`src/rtl/mem_access_unit.sv`:
```
`default_nettype none
// +--------------------------------------------------------------------------+
// | mem_access_unit: MEM-stage load/store unit on a split addr/data bus       |
// | Rev 1.0                                                                  |
// +--------------------------------------------------------------------------+
module mem_access_unit #(
  parameter int DATA_W = 32,
  parameter int ADDR_W = 32
) (
  input  logic                clk,
  input  logic                rst,
  input  logic                in_valid,
  output logic                in_ready,
  input  logic [ADDR_W-1:0]   address,
  input  logic [DATA_W-1:0]   ex_result,
  input  logic [DATA_W-1:0]   rt_value,
  input  logic [1:0]          mem_type,
  input  logic [1:0]          mem_size,
  input  logic                mem_signed,
  input  logic                flush,
  output logic                req,
  output logic                wr,
  output logic [1:0]          size,
  output logic [ADDR_W-1:0]   addr,
  output logic [DATA_W/8-1:0] wstrb,
  output logic [DATA_W-1:0]   wdata,
  input  logic                addr_ok,
  input  logic                data_ok,
  input  logic [DATA_W-1:0]   rdata,
  output logic                out_valid,
  output logic [DATA_W-1:0]   result,
  output logic                address_error
);

  localparam int B     = DATA_W / 8;
  localparam int OFF_W = $clog2(B);

  typedef enum logic [1:0] {
    IDLE = 2'd0,
    ADDR = 2'd1,
    DATA = 2'd2
  } state_t;

  state_t state, next_state;

  logic              err;
  logic              is_store;
  logic              is_access;
  logic              accept;
  logic              complete;
  logic              report;
  logic              cancel_set;
  logic              cancel;
  logic              lat_load;
  logic              lat_sgn;
  logic [OFF_W-1:0]  lat_off;
  logic [DATA_W-1:0] lat_ex;
  logic [B-1:0]      strobe;
  logic [DATA_W-1:0] shifted;
  logic [DATA_W-1:0] load_val;
  logic              sign;
  int                nbytes;
  int                lo;
  int                nbits;
  int                sign_idx;

  assign in_ready  = (state == IDLE);
  assign req       = (state == ADDR);
  assign is_store  = (mem_type == 2'd2);
  assign is_access = ((mem_type == 2'd1) || is_store) && !err;
  assign accept    = in_valid && in_ready && !flush;

  always_comb begin
    err = 1'b0;
    case (mem_size)
      2'd1:    err = address[0];
      2'd2:    err = |address[1:0];
      2'd3:    err = (|address[2:0]) || (DATA_W == 32);
      default: err = 1'b0;
    endcase
  end

  always_comb begin
    strobe = '0;
    nbytes = 1 << mem_size;
    lo     = int'(address[OFF_W-1:0]);
    for (int i = 0; i < B; i++) begin
      strobe[i] = (i >= lo) && (i < lo + nbytes);
    end
  end

  // Lane-shift the read word down, then extend from the access width.
  always_comb begin
    shifted  = rdata >> {lat_off, 3'b000};
    nbits    = 8 << size;
    sign_idx = (nbits > DATA_W) ? DATA_W - 1 : nbits - 1;
    sign     = 1'b0;
    load_val = '0;
    for (int i = 0; i < DATA_W; i++) begin
      if (i == sign_idx) sign = lat_sgn & shifted[i];
    end
    for (int i = 0; i < DATA_W; i++) begin
      load_val[i] = (i < nbits) ? shifted[i] : sign;
    end
  end

  always_ff @(posedge clk or posedge rst) begin
    if (rst) state <= IDLE;
    else     state <= next_state;
  end

  always_comb begin
    next_state = state;
    complete   = 1'b0;
    report     = 1'b0;
    cancel_set = 1'b0;
    case (state)
      IDLE: if (accept && is_access) next_state = ADDR;
      ADDR: begin
        if (addr_ok) begin
          if (data_ok) begin
            next_state = IDLE;
            complete   = 1'b1;
            report     = !flush;
          end else begin
            next_state = DATA;
            cancel_set = flush;
          end
        end else if (flush) begin
          next_state = IDLE;
        end
      end
      DATA: begin
        if (data_ok) begin
          next_state = IDLE;
          complete   = 1'b1;
          report     = !(cancel || flush);
        end else begin
          cancel_set = flush;
        end
      end
      default: next_state = IDLE;
    endcase
  end

  always_ff @(posedge clk or posedge rst) begin
    if (rst) begin
      wr            <= 1'b0;
      size          <= '0;
      addr          <= '0;
      wstrb         <= '0;
      wdata         <= '0;
      out_valid     <= 1'b0;
      result        <= '0;
      address_error <= 1'b0;
      cancel        <= 1'b0;
      lat_load      <= 1'b0;
      lat_sgn       <= 1'b0;
      lat_off       <= '0;
      lat_ex        <= '0;
    end else begin
      out_valid <= 1'b0;
      if (accept) begin
        size     <= mem_size;
        addr     <= address;
        lat_off  <= address[OFF_W-1:0];
        lat_sgn  <= mem_signed;
        lat_ex   <= ex_result;
        lat_load <= (mem_type == 2'd1);
        wr       <= is_store && !err;
        wstrb    <= (is_store && !err) ? strobe : '0;
        wdata    <= rt_value << {address[OFF_W-1:0], 3'b000};
        cancel   <= 1'b0;
        // Noops and faulting accesses never touch the bus.
        if (!is_access) begin
          out_valid     <= 1'b1;
          result        <= ex_result;
          address_error <= err;
        end
      end
      if (cancel_set) cancel <= 1'b1;
      if (complete && report) begin
        out_valid     <= 1'b1;
        result        <= lat_load ? load_val : lat_ex;
        address_error <= 1'b0;
      end
    end
  end

endmodule
`default_nettype wire
```
`config.mk`:
```
export PLATFORM = asap7
export DESIGN_NAME = mem_access_unit
export DESIGN_NICKNAME = d
export VERILOG_FILES = /design/src/rtl/mem_access_unit.sv
export SDC_FILE = /design/constraint.sdc
export NUM_CORES = 1
export LEC_CHECK = 0
export ABC_CLOCK_PERIOD_IN_PS = 320
export BUFFER_PORTS_ARGS = -buffer_cell BUFx3_ASAP7_75t_R
export CAP_MARGIN = 30
export CORE_MARGIN = 0.75
export CORE_UTILIZATION = 30
export CORNER = BC
export DETAILED_ROUTE_END_ITERATION = 12
export GPL_ROUTABILITY_DRIVEN = 0
export PLACE_DENSITY = 0.6
export SYNTH_ARGS = -nofsm -noshare
export SYNTH_HDL_FRONTEND = slang
export SYNTH_SLANG_ARGS = --single-unit
```
`constraint.sdc`:
```
# times in ps, capacitances in fF
create_clock -name clk -period 320 [get_ports clk]
set_clock_uncertainty 5 [all_clocks]
set_input_delay 64 -clock clk [delete_from_list [all_inputs] [get_ports clk]]
set_output_delay 64 -clock clk [all_outputs]
set_load 5 [all_outputs]
```
# After elaboration in Yosys (flattened, before gate mapping)

Cells that the tools add are included.

Bits in registers: 144
Input port bits: 139
Word-level logic and storage cells: 250

Mux-type cells: 95
Shifts and indexed selects: 4
Bitwise gates (word level): 32
Add/sub/neg operators: 2
Reduce and logical (&&, ||, !) cells: 21
$lt $le $gt $ge: 40
Equal/unequal tests: 42

Operator list:

| kind                    | number |
|---|---|
| $eq A6 B32 Y1 const A   | 16 |
| $lt A6 B32 Y1 const A   | 16 |
| $eq A5 B32 Y1 const A   | 8 |
| $lt A5 B32 Y1 const A   | 8 |
| $mux W32                | 5 |
| $eq A4 B32 Y1 const A   | 4 |
| $lt A3 B32 Y1 const A   | 4 |
| $lt A4 B32 Y1 const A   | 4 |
| $mux W1                 | 79 |
| $eq A3 B32 Y1 const A   | 2 |
| $lt A1 B32 Y1 const A   | 2 |
| $lt A2 B32 Y1 const A   | 2 |
| $add A3 B32 Y32         | 1 |
| $and A1 B1 Y1           | 32 |
| $eq A2 B32 Y1 const A   | 1 |
| $gt A32 B7 Y1 const B   | 1 |
| $logic_not A32 Y1       | 1 |
| $shl A1 B2 Y32 const A  | 1 |
| $shl A32 B5 Y32         | 1 |
| $shl A4 B2 Y32 const A  | 1 |
| $shr A32 B5 Y32         | 1 |
| $sub A32 B2 Y32 const B | 1 |
| $mux W2                 | 5 |
| $logic_and A1 B1 Y1     | 9 |
| 18 further kinds        | 31 |

# Depth between registers and ports, before layout

Gate-level depths: netlist of run 1.

Depth in word-level cells: 39
Gate-level depth with buffers: 9
Gate-level depth less buffers: 7

# Least setup slack after synthesis of run 1

OpenSTA, ideal clock, no wires.

Path type: input to register
From: in address[0]
To: reg result[0]
Setup slack: 95.8 ps
Setup time: 14.7 ps
Path buffers: 3
Cell stages on the path: 9
Arrival: 204.5 ps
Path through: BUFx6f > OAI21x1 > AND3x4 > OR2x2 > BUFx6f > AND2x4 > INVx2 > BUFx4f > OA21x2

Longest elaborated chain between the ends: 6

RTL lines:

| item                                   | RTL line | text |
|---|---|---|
| start: declaration                     | 14       | `input logic [ADDR_W-1:0] address,` |
| $reduce_or A2 Y1                       | 77       | `2'd2: err = \|address[1:0];` |
| $pmux W1 S3 (*)                        | 75       | `case (mem_size)` |
| $logic_not A1 Y1 (*)                   | 70       | `assign is_access = ((mem_type == 2'd1) \|\| is_store) && !err;` |
| $logic_and A1 B1 Y1 (*)                | 70       |  |
| $ne A2 B1 Y1 (no source line) (*)      | n/a      |  |
| $reduce_and A2 Y1 (no source line) (*) | n/a      |  |
| end signal: assignment                 | 177      | `result <= ex_result;` |
| end signal: assignment                 | 184      | `result <= lat_load ? load_val : lat_ex;` |
| end: declaration                       | 31       | `output logic [DATA_W-1:0] result,` |

Mark *: on every way between the ends. The rest lies on a longest branch, timed or not.
A chain may end at the register's enable or synchronous reset.

# Final worst setup path of run 1

From: reg addr[0]
To: out addr[0]

RTL lines:

| item                     | RTL line | text |
|---|---|---|
| start: declaration       | 24       | `output logic [ADDR_W-1:0] addr,` |
| start signal: assignment | 165      | `addr <= address;` |

No word-level cell between the ends.

==> results.toml, run 1 <==
[status]
outcome = "finished, final reports clean"

[timing]
fmax_ghz = 3.48
hold_viol_final = 0
setup-violations-final = 0
period_share = 0.898
period_needed_ps = 287
rsz0062_at_grt = "no"
tns_ps = 0
maxSlewHeadroom = 0.470
worstMarginPinSlew_ps = 169
drv_slew = 0
whs_ps = 9.17

[hold_path]
hp-start = "flush"
worstHoldPathType = "in -> reg"
hold_depth = 2

[yosys]
avgSynthCellArea_um2 = 0.138
synth_xor_area_frac = 0.00137
synth_comb_area_leader = "compound AO/OA/AOI/OAI gates"
yosysSeqAreaShare = 0.461
syn_area_um2 = 117
synth_compound_area_frac = 0.284
synthAdderAreaFrac = 0
synth-simple-area-share = 0.161
ys_ff_latch = 142
postSynthCellCount = 848
synth_cell_types = 35
yosysWarnings = 1

[setup_path]
critPathMaxFanout = 23
cp.required_ps = 251
r2r-start = "state[0]$_DFFE_PP0P_"
path_class = "reg -> out"
cp_data_arrival_time_ps = 218
startpoint = "addr[0]$_DFFE_PP0P_"
worst-r2r-cell-count = 5
cp-start-kind = "register"
end_kind = "output port"

[place]
dpl.hpwl_mm = 2.40
numPortBuffers = 245

[clock_tree]
post_cts_resized = 0
cts_buffer_depth = 2
path_clk_slew_ps = 12
htree_levels = 4
cts_tree = "done"
clock-sinks = 142
root_buffer = "BUFx4"
numCtsBuffers = 17
clkLatencyLatePin_ps = 63

[route]
ant_nets = 0
drc = 0
routed_wl_mm = 3.21
first_iter_violations = 178
vias_per_cell = 6.75
num_vias = 9249
drtPass1Iterations = 4
post_drt_wl_per_cell_um = 2.34

[final_layout]
mostFrequentLayoutCell = "BUFx3"
fillCellCount = 1902
final_util = 0.395
areaGrowthSynthToFinish_pct = 29.6
fin_nets = 1354
antenna_cells = 0
ff_latch_area_um2 = 53.8
multiInputGateArea_um2 = 52.2
drive_gt1_frac = 0.424
layout_common_cells = "BUFx3 (258), DFFASRHQNx1 (142), TIEHIx1 (142)"

[pwr]
total_power_mw = 2.35
pwr_density_cell_mw_per_mm2 = 15500
power.leakage_nw = 80.9
ir_drop_v = 0.00480

[global_route]
grt.overflow.total = 0
grt_pass1_vias = 8541
grt_usage = 0.0858
grt_max_degree = 116
grt_pass1_wl_mm = 4.83

[flow_run]
cap_violations = 0

[floorplanning]
core_area_um2 = 383
die_width_um = 21.2
dieHeight_um = 21.2
io_pins = 246
die_area_um2 = 451
rows = 72
start_util = 0.305
[layout make-up]
cell class                      count  area share
Clock inverter                      7     0.00385
Multi-Input combinational cell    516       0.345
Tie cell                          142      0.0410
Inverter                          130      0.0379
Timing Repair Buffer              266       0.158
Tap cell                          144      0.0277
Clock buffer                       24      0.0308
Sequential cell                   142       0.356
[logic make-up after synthesis]
| logic type | Yosys count |
|---|---|
| flip-flops | 142 |
| XOR/XNOR | 1 |
| buffers and inverters | 189 |
| AO/OA/AOI/OAI | 303 |
| AND/OR/NAND/NOR | 212 |
| other | 1 |
[synthesized netlist by cell type (all sizes together)]
cell / instances / area share
XOR2: 1 / 0.0014
OR2: 32 / 0.024
OA21: 100 / 0.087
NOR2: 4 / 0.0030
OA22: 1 / 0.0012
TIEHI: 1 / 0.00037
AND3: 17 / 0.014
BUF: 59 / 0.043
INV: 130 / 0.049
OR5: 1 / 0.0010
NAND2: 71 / 0.053
AO221: 22 / 0.027
AND2: 57 / 0.044
AOI211: 1 / 0.0015
AO22: 1 / 0.0011
OR3: 28 / 0.021
AND4: 1 / 0.00087
OA31: 1 / 0.0019
OAI21: 20 / 0.020
AOI22: 16 / 0.020
OAI22: 3 / 0.0037
AO32: 8 / 0.0080
DFFASRHQN: 142 / 0.46
AOI21: 33 / 0.033
OA211: 26 / 0.026
OR4: 1 / 0.00087
AO21: 71 / 0.053
[stage by stage]
stage | cell area [µm²] | worst slack (ps) | std cells
3_3_place_gp | 146 | 56.7 | 1338
5_1_grt | 151 | 21.8 | 1371
3_5_place_dp | 146 | 55.2 | 1338
2_1_floorplan | 123 | 95.8 | 989
6_report | 151 | 32.5 | 1371
4_1_cts | 151 | 33.0 | 1369
[routing by layer]
| metal | vias up | routed length (µm) | global-route usage |
|---|---|---|---|
| M7 | - | 0 | 0 |
| M1 | 3420 | - | - |
| M3 | 611 | 1450 | 0.158 |
| M6 | 0 | 0 | 0 |
| M2 | 5102 | 1230 | 0.196 |
| M5 | 0 | 146 | 0.0267 |
| M4 | 116 | 378 | 0.0426 |
[final timing paths]
check / slack (ps) / to
max in group asynchronous: 229 / wdata[24]$_DFFE_PP0P_
worst max-delay path: 33 / addr[0]
worst min register to register: 33 / wdata[14]$_DFFE_PP0P_
min in group asynchronous: 14 / result[14]$_DFFE_PP0P_
worst max register to register: 66 / addr[26]$_DFFE_PP0P_
worst min-delay path: 9 / cancel$_DFFE_PP0P_
[critical path: stages (launching register included)]
cell and delay (ps):
DFFASRHQNx1 76, INVx1 20, BUFx3 30, BUFx3 24
[registers in the layout, summed over array words and instances, names as in the netlist, 2 cells and up]
register	flops
lat_ex	32
addr	32
size	2
wstrb	4
result	32
wdata	32
state	2
[what timing repair did]
item                      CTS  global route
setup buffers               0             0
hold buffers                0             2
hold endpoints to repair    0             5
[power by group]
| group | total, mW | internal, mW | switching (mW) |
|---|---|---|---|
| combinational | 0.865 | 0.398 | 0.466 |
| clock | 0.694 | 0.416 | 0.278 |
| sequential | 0.788 | 0.725 | 0.0631 |
Note: power is estimated with default switching activity, not from simulation.
==> run 2, diff against run 1 <==
- RECOVER_POWER: default -> 25
==> run 2 against run 1 <==
Final cell count stayed put. Sequential power hardly changed. Utilization is 0.069 points lower. Critical path type unchanged. Sequential share of layout area is 0.062 points higher. Global-route usage stayed put. Sequential cell count stayed put. Fmax hardly changed. Clock power hardly changed. Combinational power hardly changed. Routed wire length stayed put. Register-to-register slack hardly changed.
==> results.toml, run 2 (synthesized netlist as in run 1, its figures left out) <==
[final_layout]
multiInputGateArea_um2 = 52.2
antenna_cells = 0
areaGrowthSynthToFinish_pct = 29.3
ff_latch_area_um2 = 53.8
mostFrequentLayoutCell = "BUFx3"
final_util = 0.394
fin_nets = 1354
drive_gt1_frac = 0.423
layout_common_cells = "BUFx3 (257), DFFASRHQNx1 (142), TIEHIx1 (142)"
fillCellCount = 1904

[setup_path]
path_class = "reg -> out"
cp_data_arrival_time_ps = 218
cp.required_ps = 251
end_kind = "output port"
cp-start-kind = "register"
critPathMaxFanout = 23

[route]
ant_nets = 0
post_drt_wl_per_cell_um = 2.34
vias_per_cell = 6.75
drc = 0
drtPass1Iterations = 4
num_vias = 9252
routed_wl_mm = 3.21
first_iter_violations = 178

[status]
outcome = "finished, final reports clean"

[timing]
setup-violations-final = 0
hold_viol_final = 0
tns_ps = 0
fmax_ghz = 3.48
period_needed_ps = 287
period_share = 0.898
rsz0062_at_grt = "no"
whs_ps = 9.17
drv_slew = 0
maxSlewHeadroom = 0.464
worstMarginPinSlew_ps = 172

[global_route]
grt_pass1_wl_mm = 4.83
grt.overflow.total = 0
grt_usage = 0.0858
grt_max_degree = 116
grt_pass1_vias = 8541

[floorplanning]
rows = 72
core_area_um2 = 383
die_area_um2 = 451
start_util = 0.305
io_pins = 246
die_width_um = 21.2
dieHeight_um = 21.2

[clock_tree]
cts_buffer_depth = 2
clock-sinks = 142
path_clk_slew_ps = 12
htree_levels = 4
cts_tree = "done"
post-cts-setup-buffers = 0
numCtsBuffers = 17
clkLatencyLatePin_ps = 63
root_buffer = "BUFx4"

[pwr]
ir_drop_v = 0.00480
power.leakage_nw = 80.5
pwr_density_cell_mw_per_mm2 = 15500
total_power_mw = 2.35

[place]
dpl.hpwl_mm = 2.40
numPortBuffers = 245

[flow_run]
cap_violations = 0

[hold_path]
worstHoldPathType = "in -> reg"
-- run 2: cell types whose count changed in the layout (fill, tap and decap cells not counted) --
cell    change
BUFx2       +4
BUFx6f      -3
BUFx3       -1
INVx1       +1
INVx3       -1
-- run 2: metal layers --
layer,routed length [µm],vias to the layer above,global-route usage
M4,378,116,0.0426
M1,-,3420,-
M7,0,-,0
M3,1450,613,0.158
M5,146,0,0.0267
M2,1230,5103,0.196
M6,0,0,0
-- run 2: report_power, final --
part	internal, mW	leakage [nW]	switching, mW
registers	0.726	17.0	0.0631
logic	0.397	58.8	0.466
clock network	0.416	4.82	0.278
-- run 2: worst paths after layout --
path	start	end	slack [ps]	cells after the start
worst min-delay path	flush	cancel$_DFFE_PP0P_	9	2
max in group asynchronous	rst	lat_ex[8]$_DFFE_PP0P_	154	4
worst max register to register	state[0]$_DFFE_PP0P_	addr[26]$_DFFE_PP0P_	66	5
worst max-delay path	addr[0]$_DFFE_PP0P_	addr[0]	33	3
min in group asynchronous	rst	result[14]$_DFFE_PP0P_	32	3
worst min register to register	wdata[14]$_DFFE_PP0P_	wdata[14]$_DFFE_PP0P_	33	1
-- run 2: cell type report --
class,instances,area share
inverters,130,0.0377
tie cells,142,0.0411
well taps,144,0.0278
multi-input cells,516,0.346
repair buffers,266,0.157
flip-flops and latches,142,0.356
clock buffers,24,0.0309
clock inverters,7,0.00386
-- run 2: worst max-delay path, cell delays in order, from the launching register on --
cell and delay (ps):
DFFASRHQNx1 76, INVx1 20, BUFx3 30, BUFx3 24
-- run 2: through the flow --
| step | setup WS, ps | std cells | cell area (µm²) |
|---|---|---|---|
| 6_report | 32.5 | 1371 | 151 |
| 4_1_cts | 33.0 | 1369 | 151 |
| 3_3_place_gp | 56.7 | 1338 | 146 |
| 5_1_grt | 21.8 | 1371 | 151 |
| 2_1_floorplan | 95.8 | 989 | 123 |
| 3_5_place_dp | 55.2 | 1338 | 146 |
-- run 2: repair_timing --
item	4_1_cts	5_1_grt
resized for setup	0	0
hold buffers	0	2
endpoints found under the hold margin	0	5
==> run 3, diff against run 2 <==
- ABC_AREA: default -> 1
- PLACE_DENSITY: 0.6 -> 0.59
==> run 3 against run 2 <==
Sequential cell count unchanged. Power grew 0.80%. Worst hold slack got worse by 3.0 ps. Worst setup slack got worse by 6.1 ps. Critical endpoint is now addr[1]. Largest cell class is now multi-input gates.
==> results.toml, run 3 <==
[status]
outcome = "finished, final reports clean"

[clock_tree]
root_buffer = "BUFx4"
numCtsBuffers = 17
htree_levels = 4
clock-sinks = 142
clkLatencyLatePin_ps = 67
post-cts-setup-buffers = 0
cts_tree = "done"
path_clk_slew_ps = 12
cts_buffer_depth = 2

[global_route]
grt_max_degree = 56
grt_pass1_vias = 9050
grt_usage = 0.0871
grt_pass1_wl_mm = 5.14
grt.overflow.total = 0

[pwr]
pwr_density_cell_mw_per_mm2 = 14700
ir_drop_v = 0.00472
power.leakage_nw = 81.0

[yosys]
yosysSeqAreaShare = 0.428
synth_xor_area_frac = 0
synth_top_area_frac = 0.428
syn_area_um2 = 126
yosysMostFrequentCell = "INVx1"
synth-simple-area-share = 0.230
synth_compound_area_frac = 0.246
ys_top_cells_by_area = "DFFASRHQNx1 (43%), AO21x1 (7.9%), NOR2x1 (6.6%)"
synthTopCellsByCount = "INVx1 (155), DFFASRHQNx1 (142), AO21x1 (113), NOR2x1 (95), AND2x2 (69)"
avgSynthCellArea_um2 = 0.131
postSynthCellCount = 959
synth_comb_area_leader = "compound AO/OA/AOI/OAI gates"
ys.flop_type = "DFFASRHQNx1"
async_flop_share = 1.00
synth_cell_types = 30
ys_ff_latch = 142
yosysWarnings = 1
synth_top_cell_by_area = "DFFASRHQNx1"
synthAdderAreaFrac = 0

[route]
num_vias = 9833
drc = 0
ant_nets = 0
drtPass1Iterations = 4
wl_m3_mm = 1.53
routed_wl_mm = 3.40
wl_m2_mm = 1.35
top_layer = "M5"
post_drt_wl_per_cell_um = 2.28
vias_per_cell = 6.59
first_iter_violations = 238
m4_length_um = 373

[hold_path]
hp-start = "ex_result[17]"
worstHoldPathType = "in -> reg"
holdPathEnd = "lat_ex[17]$_DFFE_PP0P_"
hold_depth = 2

[setup_path]
cp.required_ps = 251
r2r_slack_ps = 50
worst-r2r-cell-count = 7
critPathMaxFanout = 13
critical_path.top_delay_family = "buffers and inverters"
critPathSlowestCell = "DFFASRHQNx1"
rr_endpoint = "result[17]$_DFFE_PP0P_"
path_class = "reg -> out"
cp_data_arrival_time_ps = 225
path_cells = "INVx1 -> BUFx3 -> BUFx3"
path_common_cell = "BUFx3"
r2r-start = "state[0]$_DFFE_PP0P_"
startpoint = "addr[1]$_DFFE_PP0P_"
cp_num_buf_inv = 3
max_stage_delay_ps = 54
end_kind = "output port"
cp-start-kind = "register"

[floorplanning]
dieHeight_um = 22.0
die_width_um = 22.0
die_area_um2 = 483
io_pins = 246
core_area_um2 = 414
start_util = 0.304
rows = 75

[timing]
setup-violations-final = 0
rsz0062_at_grt = "no"
worstMarginPinSlew_ps = 203
whs_ps = 6.21
tns_ps = 0
drv_slew = 0
hold_viol_final = 0
period_needed_ps = 294
maxSlewHeadroom = 0.365
period_share = 0.917
fmax_ghz = 3.41

[final_layout]
layout_common_cells = "BUFx3 (259), INVx1 (155), DFFASRHQNx1 (142), TIEHIx1 (142), AO21x1 (113)"
antenna_cells = 0
drive_gt1_frac = 0.300
mostFrequentLayoutCell = "BUFx3"
areaGrowthSynthToFinish_pct = 27.7
fin_nets = 1468
fillCellCount = 2110

[place]
numPortBuffers = 245
dpl.hpwl_mm = 2.57

[flow_run]
cap_violations = 0
==> run 3: changes by cell type after synthesis, sizes merged, moves of 32 or more <==
cell   previous run  this run
NOR2              4        96
OA21            100        18
OAI21            20        63
AO21             71       113
AND3             17        50
AOI21            33        65
==> run 3: cell type report <==
| type | instances | area [µm²] | area share |
|---|---|---|---|
| Clock inverter | 8 | 0.642 | 0.00399 |
| Multi-Input combinational cell | 596 | 60.1 | 0.374 |
| Timing Repair Buffer | 273 | 24.1 | 0.150 |
| Clock buffer | 24 | 4.51 | 0.0280 |
| Tie cell | 142 | 6.21 | 0.0387 |
| Sequential cell | 142 | 53.8 | 0.335 |
| Tap cell | 150 | 4.37 | 0.0272 |
| Inverter | 157 | 6.91 | 0.0430 |
==> run 3: worst max-delay path by stage <==
stage / to / cells after the start / slack, ps
CTS: addr[1] / 3 / 24
global route: addr[1] / 3 / 15
finish: addr[1] / 3 / 26
floorplan: result[10]$_DFFE_PP0P_ / 9 / 94
global placement: result[28]$_DFFE_PP0P_ / 7 / 54
detailed placement: result[10]$_DFFE_PP0P_ / 7 / 53
==> run 3: logic make-up after synthesis <==
| group | after synthesis |
|---|---|
| AOI/OAI and AO/OA | 290 |
| buffers and inverters | 220 |
| DFF | 142 |
| other | 1 |
| and+or+nand+nor | 306 |
==> run 3: report_power, final <==
group	internal (mW)	total, mW	switching [mW]
registers	0.692	0.744	0.0520
logic	0.384	0.934	0.550
clock network	0.402	0.687	0.285
==> run 3: per-layer routing <==
| metal | up-vias | track usage |
|---|---|---|
| M1 | 3680 | - |
| M2 | 5424 | 0.199 |
| M3 | 600 | 0.158 |
| M4 | 129 | 0.0444 |
| M5 | 0 | 0.0304 |
| M6 | 0 | 0 |
| M7 | - | 0 |
==> run 3: stage by stage <==
step | power (mW) | setup slack (ps) | cells | instance area (µm²) | utilization
after floorplan | 1.43 | 93.8 | 1100 | 132 | -
after global placement | 1.69 | 54.3 | 1454 | 155 | 0.374
after detailed placement | 1.69 | 53.0 | 1454 | 155 | 0.374
after CTS | 2.39 | 24.4 | 1489 | 160 | 0.387
after global routing | 2.45 | 15.4 | 1492 | 161 | 0.388
final | 2.36 | 26.5 | 1492 | 161 | 0.388
==> run 3: repair_timing <==
action	in CTS	in global routing
resized for setup	0	0
hold endpoints to repair	3	2
hold buffers	3	2
==> run 3: worst register-to-register path, stage delays in order, from the launching register on <==
cell and delay, ps:
DFFASRHQNx1 58, AND2x2 27, NAND2x2 14, INVx2 13, BUFx6f 23, NAND3x1 89
OAI21x1 14, NOR2x1 10
